$ cat src/rtl/fighter_controller.sv
// Fighter character controller: movement, attack and stun FSM updated once per frame.
// Ports: clk, reset (sync, active-high), hcount/vcount (VGA timing), btn_left/btn_right/btn_attack,
//        hit (opponent strike pulse); sprite_position, sprite_select, attack_active, state (registered).
module fighter_controller #(
    parameter int SCREEN_WIDTH  = 640,
    parameter int SPRITE_WIDTH  = 8,
    parameter int START_X       = 100,
    parameter int TICK_LINE     = 480,
    parameter int WALK_STEP     = 2,
    parameter int KNOCKBACK     = 4,
    parameter int ANIM_PERIOD   = 8,
    parameter int ATTACK_FRAMES = 12,
    parameter int STUN_FRAMES   = 16
) (
    input  logic       clk,
    input  logic       reset,
    input  logic [9:0] hcount,
    input  logic [9:0] vcount,
    input  logic       btn_left,
    input  logic       btn_right,
    input  logic       btn_attack,
    input  logic       hit,
    output logic [9:0] sprite_position,
    output logic [2:0] sprite_select,
    output logic       attack_active,
    output logic [1:0] state
);

    typedef enum logic [1:0] {
        ST_IDLE   = 2'd0,
        ST_WALK   = 2'd1,
        ST_ATTACK = 2'd2,
        ST_STUN   = 2'd3
    } state_t;

    localparam int TMAX = (ATTACK_FRAMES > STUN_FRAMES) ? ATTACK_FRAMES : STUN_FRAMES;
    localparam int TW   = (TMAX > 2) ? $clog2(TMAX) : 1;
    localparam int CW   = (ANIM_PERIOD > 2) ? $clog2(ANIM_PERIOD) : 1;

    localparam logic signed [10:0] WSTEP = 11'(WALK_STEP);
    localparam logic signed [10:0] KBACK = 11'(KNOCKBACK);
    localparam logic signed [10:0] MAX_X = 11'(SCREEN_WIDTH - SPRITE_WIDTH);
    localparam logic [TW-1:0] ATK_LOAD  = TW'(ATTACK_FRAMES - 1);
    localparam logic [TW-1:0] STUN_LOAD = TW'(STUN_FRAMES - 1);
    localparam logic [TW-1:0] ATK_HALF  = TW'(ATTACK_FRAMES / 2);
    localparam logic [CW-1:0] ANIM_LAST = CW'(ANIM_PERIOD - 1);

    state_t        cur, nxt;
    logic [TW-1:0] timer, timer_n;
    logic [CW-1:0] anim_cnt, anim_cnt_n;
    logic          anim_frame, anim_frame_n;
    logic [9:0]    pos_n;
    logic [2:0]    sel_n;
    logic          act_n;
    logic          btn_attack_q, tick_cond_q;
    logic          attack_pending, hit_pending;

    logic signed [10:0] delta, pos_sum;

    // Edge-detected so a timing stage that holds hcount==0 for several
    // clocks (pixel clock slower than clk) still yields a single tick.
    logic tick_cond, tick;
    assign tick_cond = (vcount == 10'(TICK_LINE)) && (hcount == 10'd0);
    assign tick      = tick_cond && !tick_cond_q;

    // Events arriving on the tick cycle itself are resolved on that tick.
    logic attack_edge, atk_now, hit_now, go_left, go_right;
    assign attack_edge = btn_attack && !btn_attack_q;
    assign atk_now     = attack_pending || attack_edge;
    assign hit_now     = hit_pending || hit;
    assign go_left     = btn_left && !btn_right;
    assign go_right    = btn_right && !btn_left;

    assign state = cur;

    always_ff @(posedge clk) begin
        if (reset) begin
            cur             <= ST_IDLE;
            sprite_position <= 10'(START_X);
            sprite_select   <= 3'd0;
            attack_active   <= 1'b0;
            timer           <= '0;
            anim_cnt        <= '0;
            anim_frame      <= 1'b0;
            attack_pending  <= 1'b0;
            hit_pending     <= 1'b0;
            btn_attack_q    <= 1'b0;
            tick_cond_q     <= 1'b0;
        end else begin
            btn_attack_q <= btn_attack;
            tick_cond_q  <= tick_cond;
            if (tick) begin
                cur             <= nxt;
                sprite_position <= pos_n;
                sprite_select   <= sel_n;
                attack_active   <= act_n;
                timer           <= timer_n;
                anim_cnt        <= anim_cnt_n;
                anim_frame      <= anim_frame_n;
                attack_pending  <= 1'b0;
                hit_pending     <= 1'b0;
            end else begin
                if (hit)         hit_pending    <= 1'b1;
                if (attack_edge) attack_pending <= 1'b1;
            end
        end
    end

    always_comb begin
        nxt          = cur;
        timer_n      = timer;
        anim_cnt_n   = anim_cnt;
        anim_frame_n = anim_frame;
        delta        = '0;

        if (hit_now && cur != ST_STUN) begin
            nxt     = ST_STUN;
            timer_n = STUN_LOAD;
        end else if (atk_now && (cur == ST_IDLE || cur == ST_WALK)) begin
            nxt     = ST_ATTACK;
            timer_n = ATK_LOAD;
        end else begin
            unique case (cur)
                ST_IDLE, ST_WALK: begin
                    if (go_left || go_right) begin
                        nxt   = ST_WALK;
                        delta = go_left ? -WSTEP : WSTEP;
                        if (cur == ST_IDLE) begin
                            anim_cnt_n   = '0;
                            anim_frame_n = 1'b0;
                        end else if (anim_cnt == ANIM_LAST) begin
                            anim_cnt_n   = '0;
                            anim_frame_n = !anim_frame;
                        end else begin
                            anim_cnt_n = anim_cnt + 1'b1;
                        end
                    end else begin
                        nxt = ST_IDLE;
                    end
                end
                ST_ATTACK: begin
                    if (timer == '0) nxt = ST_IDLE;
                    else timer_n = timer - 1'b1;
                end
                ST_STUN: begin
                    delta = -KBACK;
                    if (timer == '0) nxt = ST_IDLE;
                    else timer_n = timer - 1'b1;
                end
                default: ;
            endcase
        end

        // Signed 11-bit sum so stepping left of 0 goes negative instead of wrapping.
        pos_sum = $signed({1'b0, sprite_position}) + delta;
        if (pos_sum[10])          pos_n = 10'd0;
        else if (pos_sum > MAX_X) pos_n = MAX_X[9:0];
        else                      pos_n = pos_sum[9:0];

        sel_n = 3'd0;
        unique case (nxt)
            ST_IDLE:   sel_n = 3'd0;
            ST_WALK:   sel_n = anim_frame_n ? 3'd2 : 3'd1;
            ST_ATTACK: sel_n = (timer_n >= ATK_HALF) ? 3'd3 : 3'd4;
            ST_STUN:   sel_n = 3'd5;
            default:   sel_n = 3'd0;
        endcase
        act_n = (nxt == ST_ATTACK) && (sel_n == 3'd4);
    end

endmodule

$ cat config.mk
export PLATFORM = ihp-sg13g2
export DESIGN_NAME = fighter_controller
export DESIGN_NICKNAME = d
export VERILOG_FILES = /design/src/rtl/fighter_controller.sv
export SDC_FILE = /design/constraint.sdc
export NUM_CORES = 1
export LEC_CHECK = 0
export BUFFER_PORTS_ARGS = -buffer_cell sg13g2_buf_1
export CAP_MARGIN = 5
export CORE_MARGIN = 24
export CORE_UTILIZATION = 35
export CTS_CLUSTER_SIZE = 4
export DETAILED_ROUTE_END_ITERATION = 10
export PLACE_DENSITY_LB_ADDON = 0.05
export REMOVE_ABC_BUFFERS = 1
export SKIP_LAST_GASP = 1
export SLEW_MARGIN = 20
export SYNTH_ARGS = -nofsm -noshare
export SYNTH_HDL_FRONTEND = slang
export SYNTH_SLANG_ARGS = --single-unit
$ cat constraint.sdc
create_clock -name clk -period 5.1 [get_ports clk]
set_input_delay 0.51 -clock clk [delete_from_list [all_inputs] [get_ports clk]]
set_output_delay 0.51 -clock clk [all_outputs]
set_load 0.02 [all_outputs]
# After elaboration in Yosys (flattened, before gate mapping)

Index checks and enable logic that the tools add are counted.

Add/sub/neg operators: 3
$lt $le $gt $ge: 2
Equality and inequality tests: 10
Mux-type cells: 27
Bitwise gates (word level): 2
Reduce and logical (&&, ||, !) cells: 25

Operator list:

| operator             | number |
|---|---|
| $mux 11              | 4 |
| $pmux 11 s2          | 1 |
| $mux 10              | 2 |
| $mux 4               | 4 |
| $pmux 3 s4           | 1 |
| $add 11x11->11       | 1 |
| $gt 11x11->1 const B | 1 |
| $eq 10x9->1 const B  | 1 |
| $logic_not 10->1     | 1 |
| $mux 3               | 3 |
| $eq 2x2->1 const B   | 4 |
| $logic_and 1x1->1    | 8 |
| $mux 2               | 4 |
| $mux 1               | 7 |
| $eq 3x3->1 const B   | 2 |
| $reduce_or 2->1      | 3 |
| $logic_not 1->1      | 5 |
| $reduce_and 5->1     | 1 |
| $eq 2x1->1 const B   | 2 |
| $ge 4x3->1 const B   | 1 |
| $logic_not 2->1      | 2 |
| $logic_not 4->1      | 1 |
| $logic_or 1x1->1     | 4 |
| $pmux 2 s2           | 1 |
| 4 further kinds      | 5 |

Flip-flop bits (word level): 28
Input bits: 26
Output and inout port bits: 16
Word-level logic and storage cells: 80

# Logic depth before layout (Yosys ltp)

Gate-level depths: netlist of run 1.

Depth in word-level cells: 11
Depth in mapped cells: 11
Depth with buffers taken out: 8

# Least setup slack after synthesis of run 1

Ideal clock, no wire load.

Kind: input to register
Start point: input port btn_left
End point: register sprite_position[8]
Setup time: 0.121 ns
Data arrival time: 1.783 ns
Data required time: 4.979 ns
Path slack: 3.196 ns
Stages on the path: 9
Path buffers: 1
Cell sequence: nand3b_1 > or3_1 > a221oi_1 > or4_1 > nand3_1 > a221oi_1 > buf_4 > nor4_1 > or3_1

Longest elaborated chain between the ends: 11
Elaborated cells between the ends (all ways): 13
Those cells by class: add/sub (1); order compare (1); mux (7); reduce/logical (4)

Ends and longest elaborated chain:

| item                   | RTL line | text |
|---|---|---|
| start: declaration     | 19       | `input logic btn_left,` |
| $logic_not 1->1        | 72       | `assign go_right = btn_right && !btn_left;` |
| $logic_and 1x1->1      | 72       |  |
| $logic_or 1x1->1       | 125      | `if (go_left \|\| go_right) begin` |
| $mux 11 (*)            | 125      |  |
| $pmux 11 s2 (*)        | 123      | `unique case (cur)` |
| $mux 11 (*)            | 119      | `end else if (atk_now && (cur == ST_IDLE \|\| cur == ST_WALK)) begin` |
| $mux 11 (*)            | 116      | `if (hit_now && cur != ST_STUN) begin` |
| $add 11x11->11 (*)     | 155      | `pos_sum = $signed({1'b0, sprite_position}) + delta;` |
| $gt 11x11->1           | 157      | `else if (pos_sum > MAX_X) pos_n = MAX_X[9:0];` |
| $mux 10                | 157      |  |
| $mux 10 (*)            | 156      | `if (pos_sum[10]) pos_n = 10'd0;` |
| end signal: assignment | 79       | `sprite_position <= 10'(START_X);` |
| end signal: assignment | 94       | `sprite_position <= pos_n;` |
| end: declaration       | 23       | `output logic [9:0] sprite_position,` |

Mark *: on every way between the ends. The rest lies on a longest branch, timed or not.
A chain may end at the register's enable or synchronous reset.

# Worst setup path after layout of run 1

Same ends and word-level chain as after synthesis.

==> run metrics, run 1 <==
wire length on Metal2=4490 µm; Worst-path clk slew=60 ps; Cell Chain, Critical Path=buf_1, nand3b_1, or3_1, a221oi_1, or4_1, nand3_1, a221oi_1, buf_1, nor3_1, or3_1; Hold Buf Count CTS=0; R2R Setup Slk=2960 ps; Slowest-stage cell, CP=a221oi_1; pin count of the biggest net entering global routing=9; Sink Count=27; I/O pin cnt=42; Metal3 WL post-DR=3670 µm; crit-path max cell delay=280 ps; worst slew pin tran=340 ps; CP Max Fanout=8; Worst-Skew Late Latency=200 ps; post-cts gate resize count=0; residual DRC count=0; sequential area share after synthesis=35.8%; CP Launch Type=primary input; CTS H-tree depth=2; kind of cell adding the most delay to the critical path=simple AND/OR/NAND/NOR gates; layout cell share with drive strength beyond 1=3.68%; WL final=8550 µm; crit share post-route=42.8%; power per cell area=93.9 nW/µm²; wire per inst=24.2 µm; Buffers on Ports=40; syn avg cell area=13.3 µm²; TAP cells=0; CTS buffer count=5; final RePlAce weighted congestion=0.452; vias in the first global route=2087; area grow syn2layout=13.7%; predominant post-synthesis flop cell=dfrbpq_1; HPWL after detailed placement=6930 µm; vias per cell=6.06; vias=2140; first-pass GRT wire length=13500 µm; Synth Instances=278; min Tclk post-route=2180 ps; Final Net Count=380; first drt pass iteration count=4; setup TNS=0 ps; Post-CTS Setup Repair Bufs=0; Routed Antenna Nets=0; fin util=41.6%; hold crit path type=register to register; n_diodes=0; Chip Height=151 µm; Final setup viols=0; CTS tree=done; CP Data Arrival Time=2270 ps; pins over their fanout limit=0; CTS Root Cell=buf_4; GRT Util Overall=5.31%; initial antenna violation count=0; Slew Limit Headroom=86.4%; VDD IR max=1240 µV; LEAKAGE=373 nW; unrepaired setup endpoints after global routing=no; Clock Skew=5.69 ps; Initial Util=36.6%; Die W=151 µm; clock buffer depth=2; crit end category=register; worst path bufs/invs=2; Ys Warns=1; Worst Path Required=5190 ps; Core Region=10100 µm²; WS Path Type=primary input to register; Max-Cap Viols=0; final hold violations=0; # rows=26; First DRT Iteration DRCs=197; gr ovfl total=0; Slew Limit Fails=0; routed wl Metal4=386 µm; status=finished, final reports clean; post-synth cell types=35; die area=22700 µm²; Highest Clock Rate=458 MHz; #FFs+latches synth=27; cell area after synthesis=3690 µm²
-- metal layers --
metal | share of wire [%] | up-vias | track usage [%]
Metal2 | 53 | 952 | 13.8
Metal4 | 4.5 | 0 | 0
Metal5 | 0 | - | 0
Metal3 | 43 | 62 | 8.13
Metal1 | - | 1126 | -
-- placed cells by master, fill, tap and decap left out, types with 4 or more instances in the layout --
master / count
a21oi_1: 23
a221oi_1: 4
a22oi_1: 7
and2_1: 6
buf_1: 58
buf_4: 5
dfrbpq_1: 27
inv_1: 15
nand2_1: 25
nand2b_1: 8
nand3_1: 9
nand4_1: 6
nor2_1: 30
nor2b_1: 6
nor3_1: 25
nor4_1: 11
o21ai_1: 27
or2_1: 5
tiehi: 27
xnor2_1: 4
-- power breakdown --
part / switching [mW] / total (mW) / internal (mW)
combinational: 0.0164 / 0.0254 / 0.00900
clock: 0.0484 / 0.0857 / 0.0370
sequential: 0.000414 / 0.283 / 0.283
-- kinds of logic after synthesis --
logic type	Yosys count	share of synthesized area, %
AO/OA/AOI/OAI	64	16.9
AND/OR/NAND/NOR	150	37.4
XOR/XNOR	5	1.96
flip-flops	27	35.8
other	2	0.393
buffers and inverters	29	7.02
multiplexers	1	0.491
-- synthesized netlist by cell type (3+ instances only) --
cell | instances | area, µm²
or2_1 | 5 | 45.4
or3_1 | 3 | 38.1
buf_4 | 8 | 116
nand3b_1 | 3 | 38.1
nor3_1 | 25 | 227
nor2b_1 | 6 | 54.4
nand3_1 | 9 | 81.6
nand2_1 | 25 | 181
and2_1 | 6 | 54.4
xnor2_1 | 4 | 58.1
a21o_1 | 3 | 38.1
nor4_1 | 11 | 120
a21oi_1 | 23 | 209
nor2_1 | 30 | 218
buf_1 | 6 | 43.5
dfrbpq_1 | 27 | 1320
inv_1 | 14 | 76.2
a221oi_1 | 4 | 58.1
or3_2 | 3 | 43.5
o21ai_1 | 27 | 245
a22oi_1 | 7 | 75.9
nand2b_1 | 8 | 72.6
nand4_1 | 6 | 65.3
-- state kept, by name, summed over array words and instances (netlist names) --
| register | flops |
|---|---|
| anim_cnt | 3 |
| anim_frame | 1 |
| attack_active | 1 |
| attack_pending | 1 |
| btn_attack_q | 1 |
| hit_pending | 1 |
| sprite_position | 9 |
| sprite_select | 3 |
| state | 2 |
| tick_cond_q | 1 |
| timer | 4 |
-- path summary, 6_finish.rpt --
| check | from | to | depth (start not counted) |
|---|---|---|---|
| max | btn_left | sprite_position[8] | 10 |
| min | hit_pending | hit_pending | 2 |
| max reg2reg | state[0] | sprite_position[8] | 11 |
| min reg2reg | hit_pending | hit_pending | 2 |
-- cell type report --
type	instances	area (µm²)
Multi-Input combinational cell	220	2100
Clock buffer	5	72.6
Sequential cell	27	1320
Timing Repair Buffer	58	421
Tie cell	28	203
Fill cell	677	5900
Clock inverter	1	5.44
Inverter	14	76.2
-- metrics by stage --
step	cell area [µm²]	setup slack [ps]	power, mW	hold WS [ps]	cells
3_5_place_dp	4120	2720	0.313	298	347
6_report	4200	2920	0.394	314	353
4_1_cts	4200	2930	0.399	315	353
3_3_place_gp	4120	2700	0.313	302	347
2_1_floorplan	3700	3010	0.301	284	289
5_1_grt	4200	2720	0.408	335	353
-- tightest hold or removal path, delay by kind of cell, from the launching register on --
| family | cells | cell delay [ps] |
|---|---|---|
| flip-flops | 1 | 190 |
| AND/OR/NAND/NOR | 2 | 100 |
Power figures use the tool's default switching activity.
==> inputs of run 2 (changes only) <==
==> constraint.sdc (replaced) <==
create_clock -name clk -period 2.3 [get_ports clk]
set_input_delay 0.23 -clock clk [delete_from_list [all_inputs] [get_ports clk]]
set_output_delay 0.23 -clock clk [all_outputs]
set_load 0.02 [all_outputs]
==> run 2 against run 1 <==
Register-to-register slack worse by 2700 ps. Combinational power is 120% higher. Power is 120% higher. Wire length is 0.33% lower. Non-clock buffer count is 2 higher. Sequential share of layout area is 0.11 points lower. Critical path depth is 1 higher. Die area stayed put. Clock-buffer cell count stayed put. Critical path type is now register to register.
==> run metrics, run 2 (synthesis results as in run 1) <==
vias=2107; top flop regs=sprite_position (9), timer (4); WL final=8520 µm; wire per inst=24.0 µm; post-cts gate resize count=0; WS Path Type=register to register; CTS tree=done; I/O pin cnt=42; final hold violations=0; Setup crit start=state[1]; Slew Limit Fails=0; die area=22700 µm²; Place WS=239 ps; crit share post-route=89.2%; first-pass GRT wire length=13100 µm; Buffers on Ports=40; Sink Count=27; CTS Root Cell=buf_4; Hold Buf Count CTS=0; setup TNS=0 ps; commonest cells after routing, fill and taps aside=buf_1 (60), nor2_1 (30), o21ai_1 (27), dfrbpq_1 (27), tiehi (27); Post-CTS Setup Repair Bufs=0; vias in the first global route=1983; Top reg by flops=sprite_position; Worst-Skew Late Latency=200 ps; layout cell share with drive strength beyond 1=3.66%; min Tclk post-route=2050 ps; CP Max Fanout=8; Final Cell Area=4210 µm²; VDD IR max=2640 µV; Final Net Count=382; # rows=26; CP Data Arrival Time=2130 ps; Worst Path Required=2380 ps; area grow syn2layout=14.0%; final RePlAce weighted congestion=0.452; CTS buffer count=5; Initial Util=36.6%; pin count of the biggest net entering global routing=9; Core Region=10100 µm²; Routed Antenna Nets=0; vias per cell=5.94; initial antenna violation count=0; gr ovfl total=0; R2R Setup Slk=250 ps; LEAKAGE=371 nW; first drt pass iteration count=4; placed cell areas=4140 µm²; Placed Cells=349; power per cell area=207 nW/µm²; CP Launch Type=register; hold crit path type=primary input to register; Final setup viols=0; reg-to-reg endpoint=sprite_position[7]; Hold Crit Depth=2; Clock Skew=6.96 ps; pins over their fanout limit=0; status=finished, final reports clean; Reg2Reg Launch Point=state[1]; R2R depth=11; Slew Limit Headroom=84.6%; n_diodes=0; CTS H-tree depth=2; CP Capture Point=sprite_position[7]; HPWL after detailed placement=6980 µm; crit end category=register; Highest Clock Rate=487 MHz; Chip Height=151 µm; clock buffer depth=2; GRT Util Overall=5.20%; First DRT Iteration DRCs=119; Worst-path clk slew=60 ps; commonest non-fill, non-tap cell in the layout=buf_1; worst setup margin=248 ps; Die W=151 µm; worst slew pin tran=386 ps; Finished Layout Cells=355; max reg flops=9; TAP cells=0; residual DRC count=0; unrepaired setup endpoints after global routing=no; hold_ws=180 ps; Max-Cap Viols=0
==> run 2: final cells by class <==
| type | instances | area [µm²] |
|---|---|---|
| Fill cell | 687 | 5880 |
| Multi-Input combinational cell | 220 | 2100 |
| Sequential cell | 27 | 1320 |
| Timing Repair Buffer | 60 | 435 |
| Tie cell | 28 | 203 |
| Inverter | 14 | 76.2 |
| Clock buffer | 5 | 72.6 |
| Clock inverter | 1 | 5.44 |
==> run 2: worst max-delay path, stage by stage, from the launching register on <==
cell,delay (ps)
dfrbpq_1,200
buf_1,140
inv_1,130
o21ai_1,190
and2_1,260
buf_1,170
nand4_1,120
nand3_1,80
a221oi_1,130
buf_1,190
or4_2,270
nand3_1,50
==> run 2: through the flow <==
stage / power [mW] / utilization [%]
2_1_floorplan: 0.668 / -
3_3_place_gp: 0.694 / 41.0
3_5_place_dp: 0.694 / 41.0
4_1_cts: 0.887 / 41.7
5_1_grt: 0.908 / 41.7
6_report: 0.873 / 41.7
==> run 2: worst min-delay path by stage <==
stage,endpoint,startpoint,slack [ps]
final,btn_attack_q,btn_attack,180
after global routing,btn_attack_q,btn_attack,170
after CTS,btn_attack_q,btn_attack,170
after detailed placement,sprite_select[2],sprite_select[2],300
after global placement,sprite_select[2],sprite_select[2],300
after floorplan,anim_cnt[1],reset,280
==> run 2: report_power, final <==
part | switching, mW | internal (mW) | total [mW]
sequential | 0.000856 | 0.627 | 0.628
clock | 0.106 | 0.0820 | 0.188
combinational | 0.0361 | 0.0202 | 0.0564
==> run 2: routing by layer <==
layer	vias to the layer above	wire, µm	track usage (%)
Metal5	-	0	0
Metal4	0	289	0.247
Metal3	43	3390	7.44
Metal2	929	4840	13.9
Metal1	1135	-	-
==> inputs of run 3 (changes only) <==
--- a/config.mk
+++ b/config.mk
@@ -11,10 +11,13 @@
 export CORE_UTILIZATION = 35
 export CTS_CLUSTER_SIZE = 4
 export DETAILED_ROUTE_END_ITERATION = 10
+export GPL_TIMING_DRIVEN = 0
 export PLACE_DENSITY_LB_ADDON = 0.05
 export REMOVE_ABC_BUFFERS = 1
+export SKIP_CTS_REPAIR_TIMING = 1
 export SKIP_LAST_GASP = 1
 export SLEW_MARGIN = 20
 export SYNTH_ARGS = -nofsm -noshare
 export SYNTH_HDL_FRONTEND = slang
 export SYNTH_SLANG_ARGS = --single-unit
+export TNS_END_PERCENT = 30
==> run 3 against run 2 <==
Largest power group unchanged. Clock skew down 2.9 ps. Critical path type unchanged. Core utilization rose by 0.63 points. Critical endpoint is now sprite_position[1]. Wire length up 3.6%. Register-to-register slack lost 80 ps. Clock power increased by 3%. Die area unchanged.
==> run metrics, run 3 (synthesis results as in run 1) <==
Initial Util=36.6%; Max-Cap Viols=0; Final Net Count=388; Psw=0.150 mW; crit share post-route=92.8%; residual DRC count=0; CP Capture Point=sprite_position[1]; commonest cells after routing, fill and taps aside=buf_1 (60), nor2_1 (30), o21ai_1 (27), dfrbpq_1 (27), tiehi (27); Highest Clock Rate=468 MHz; combinational power share=6.7%; Int Power=0.730 mW; crit end category=register; wire length on Metal2=4630 µm; CP Launch Type=register; Clk pwr share=22.0%; area grow syn2layout=15.8%; GRT Util Overall=5.60%; uppermost layer routed=Metal4; CTS H-tree depth=2; CTS buffer count=5; Slew Limit Fails=0; Sw Ratio=17.1%; Worst-Skew Late Latency=200 ps; top flop regs=sprite_position (9), timer (4); max reg flops=9; status=finished, final reports clean; vias per cell=5.98; HPWL after detailed placement=7110 µm; Setup crit start=state[1]; Routed Antenna Nets=0; first-pass GRT wire length=14100 µm; R2R depth=13; CP Data Arrival Time=2230 ps; Top reg by flops=sprite_position; power per cell area=206 nW/µm²; Buffers on Ports=40; Metal3 WL post-DR=3890 µm; gr ovfl total=0; vias in the first global route=2177; clock buffer depth=2; # fillers=685; die area=22700 µm²; reg-to-reg endpoint=sprite_position[1]; VDD IR max=1430 µV; multi-input logic area=2100 µm²; Sink Count=27; pins over their fanout limit=0; Die W=151 µm; hold_ws=179 ps; CTS Root Cell=buf_4; First DRT Iteration DRCs=127; layout cell share with drive strength beyond 1=5.54%; commonest non-fill, non-tap cell in the layout=buf_1; R2R Setup Slk=160 ps; first drt pass iteration count=4; TAP cells=0; Chip Height=151 µm; WS Path Type=register to register; I/O pin cnt=42; routed wl Metal4=301 µm; LEAKAGE=367 nW; Worst-path clk slew=50 ps; worst slew pin tran=353 ps; final hold violations=0; final RePlAce weighted congestion=0.458; CP Max Fanout=8; hold crit path type=primary input to register; min Tclk post-route=2140 ps; initial antenna violation count=0; pin count of the biggest net entering global routing=9; vias=2160; # rows=26; Slew Limit Headroom=85.9%; fin util=42.4%; storage element area=1320 µm²; Clock Skew=4.08 ps; n_diodes=0; Worst Path Required=2390 ps; Reg2Reg Launch Point=state[1]; Seq pwr share=71.3%; CTS tree=done; Final setup viols=0; WL final=8830 µm; Core Region=10100 µm²; wire per inst=24.5 µm
run 3: power by group through the flow:
stage / combinational [mW] / clock (mW) / sequential [mW]
2_1_floorplan: 0.0309 / 0 / 0.637
3_3_place_gp: 0.0528 / 0 / 0.638
3_5_place_dp: 0.0567 / 0 / 0.638
4_1_cts: 0.0572 / 0.201 / 0.628
5_1_grt: 0.0673 / 0.215 / 0.627
6_report: 0.0591 / 0.194 / 0.628
run 3: worst min-delay path by stage:
stage	depth (start not counted)	to	startpoint	slack, ps
after floorplan	1	anim_cnt[1]	reset	280
after global placement	2	attack_active	attack_active	300
after detailed placement	2	hit_pending	hit_pending	300
after CTS	2	btn_attack_q	btn_attack	180
after global routing	2	btn_attack_q	btn_attack	180
final	2	btn_attack_q	btn_attack	180
run 3: cell type report:
| type | instances | area share [%] |
|---|---|---|
| flip-flops and latches | 27 | 30.9 |
| repair buffers | 66 | 11.6 |
| clock inverters | 1 | 0.127 |
| inverters | 14 | 1.78 |
| clock buffers | 5 | 1.70 |
| tie cells | 28 | 4.75 |
| multi-input cells | 220 | 49.1 |
run 3: per-stage QoR:
stage / instances / setup slack, ps / setup TNS (ps) / cell area, µm² / power (mW)
2_1_floorplan: 289 / 359 / 0 / 3700 / 0.668
3_3_place_gp: 329 / -284 / -1750 / 3990 / 0.691
3_5_place_dp: 351 / -225 / -1110 / 4150 / 0.694
4_1_cts: 357 / -241 / -1250 / 4230 / 0.886
5_1_grt: 361 / -1.95 / -1.95 / 4280 / 0.909
6_report: 361 / 164 / 0 / 4280 / 0.881
run 3: critical path, cell delays in order (launching register included):
cell	delay (ps)
dfrbpq_1	200
buf_2	130
buf_2	130
inv_1	110
mux2_1	230
buf_2	140
a221oi_1	160
buf_2	120
or4_1	90
nand3_1	80
a221oi_1	240
buf_4	190
nor4_1	50
or3_1	150
run 3: layer usage:
layer	track usage (%)	up-vias
Metal5	0	-
Metal4	0.103	0
Metal3	8.92	43
Metal2	14.0	972
Metal1	-	1145
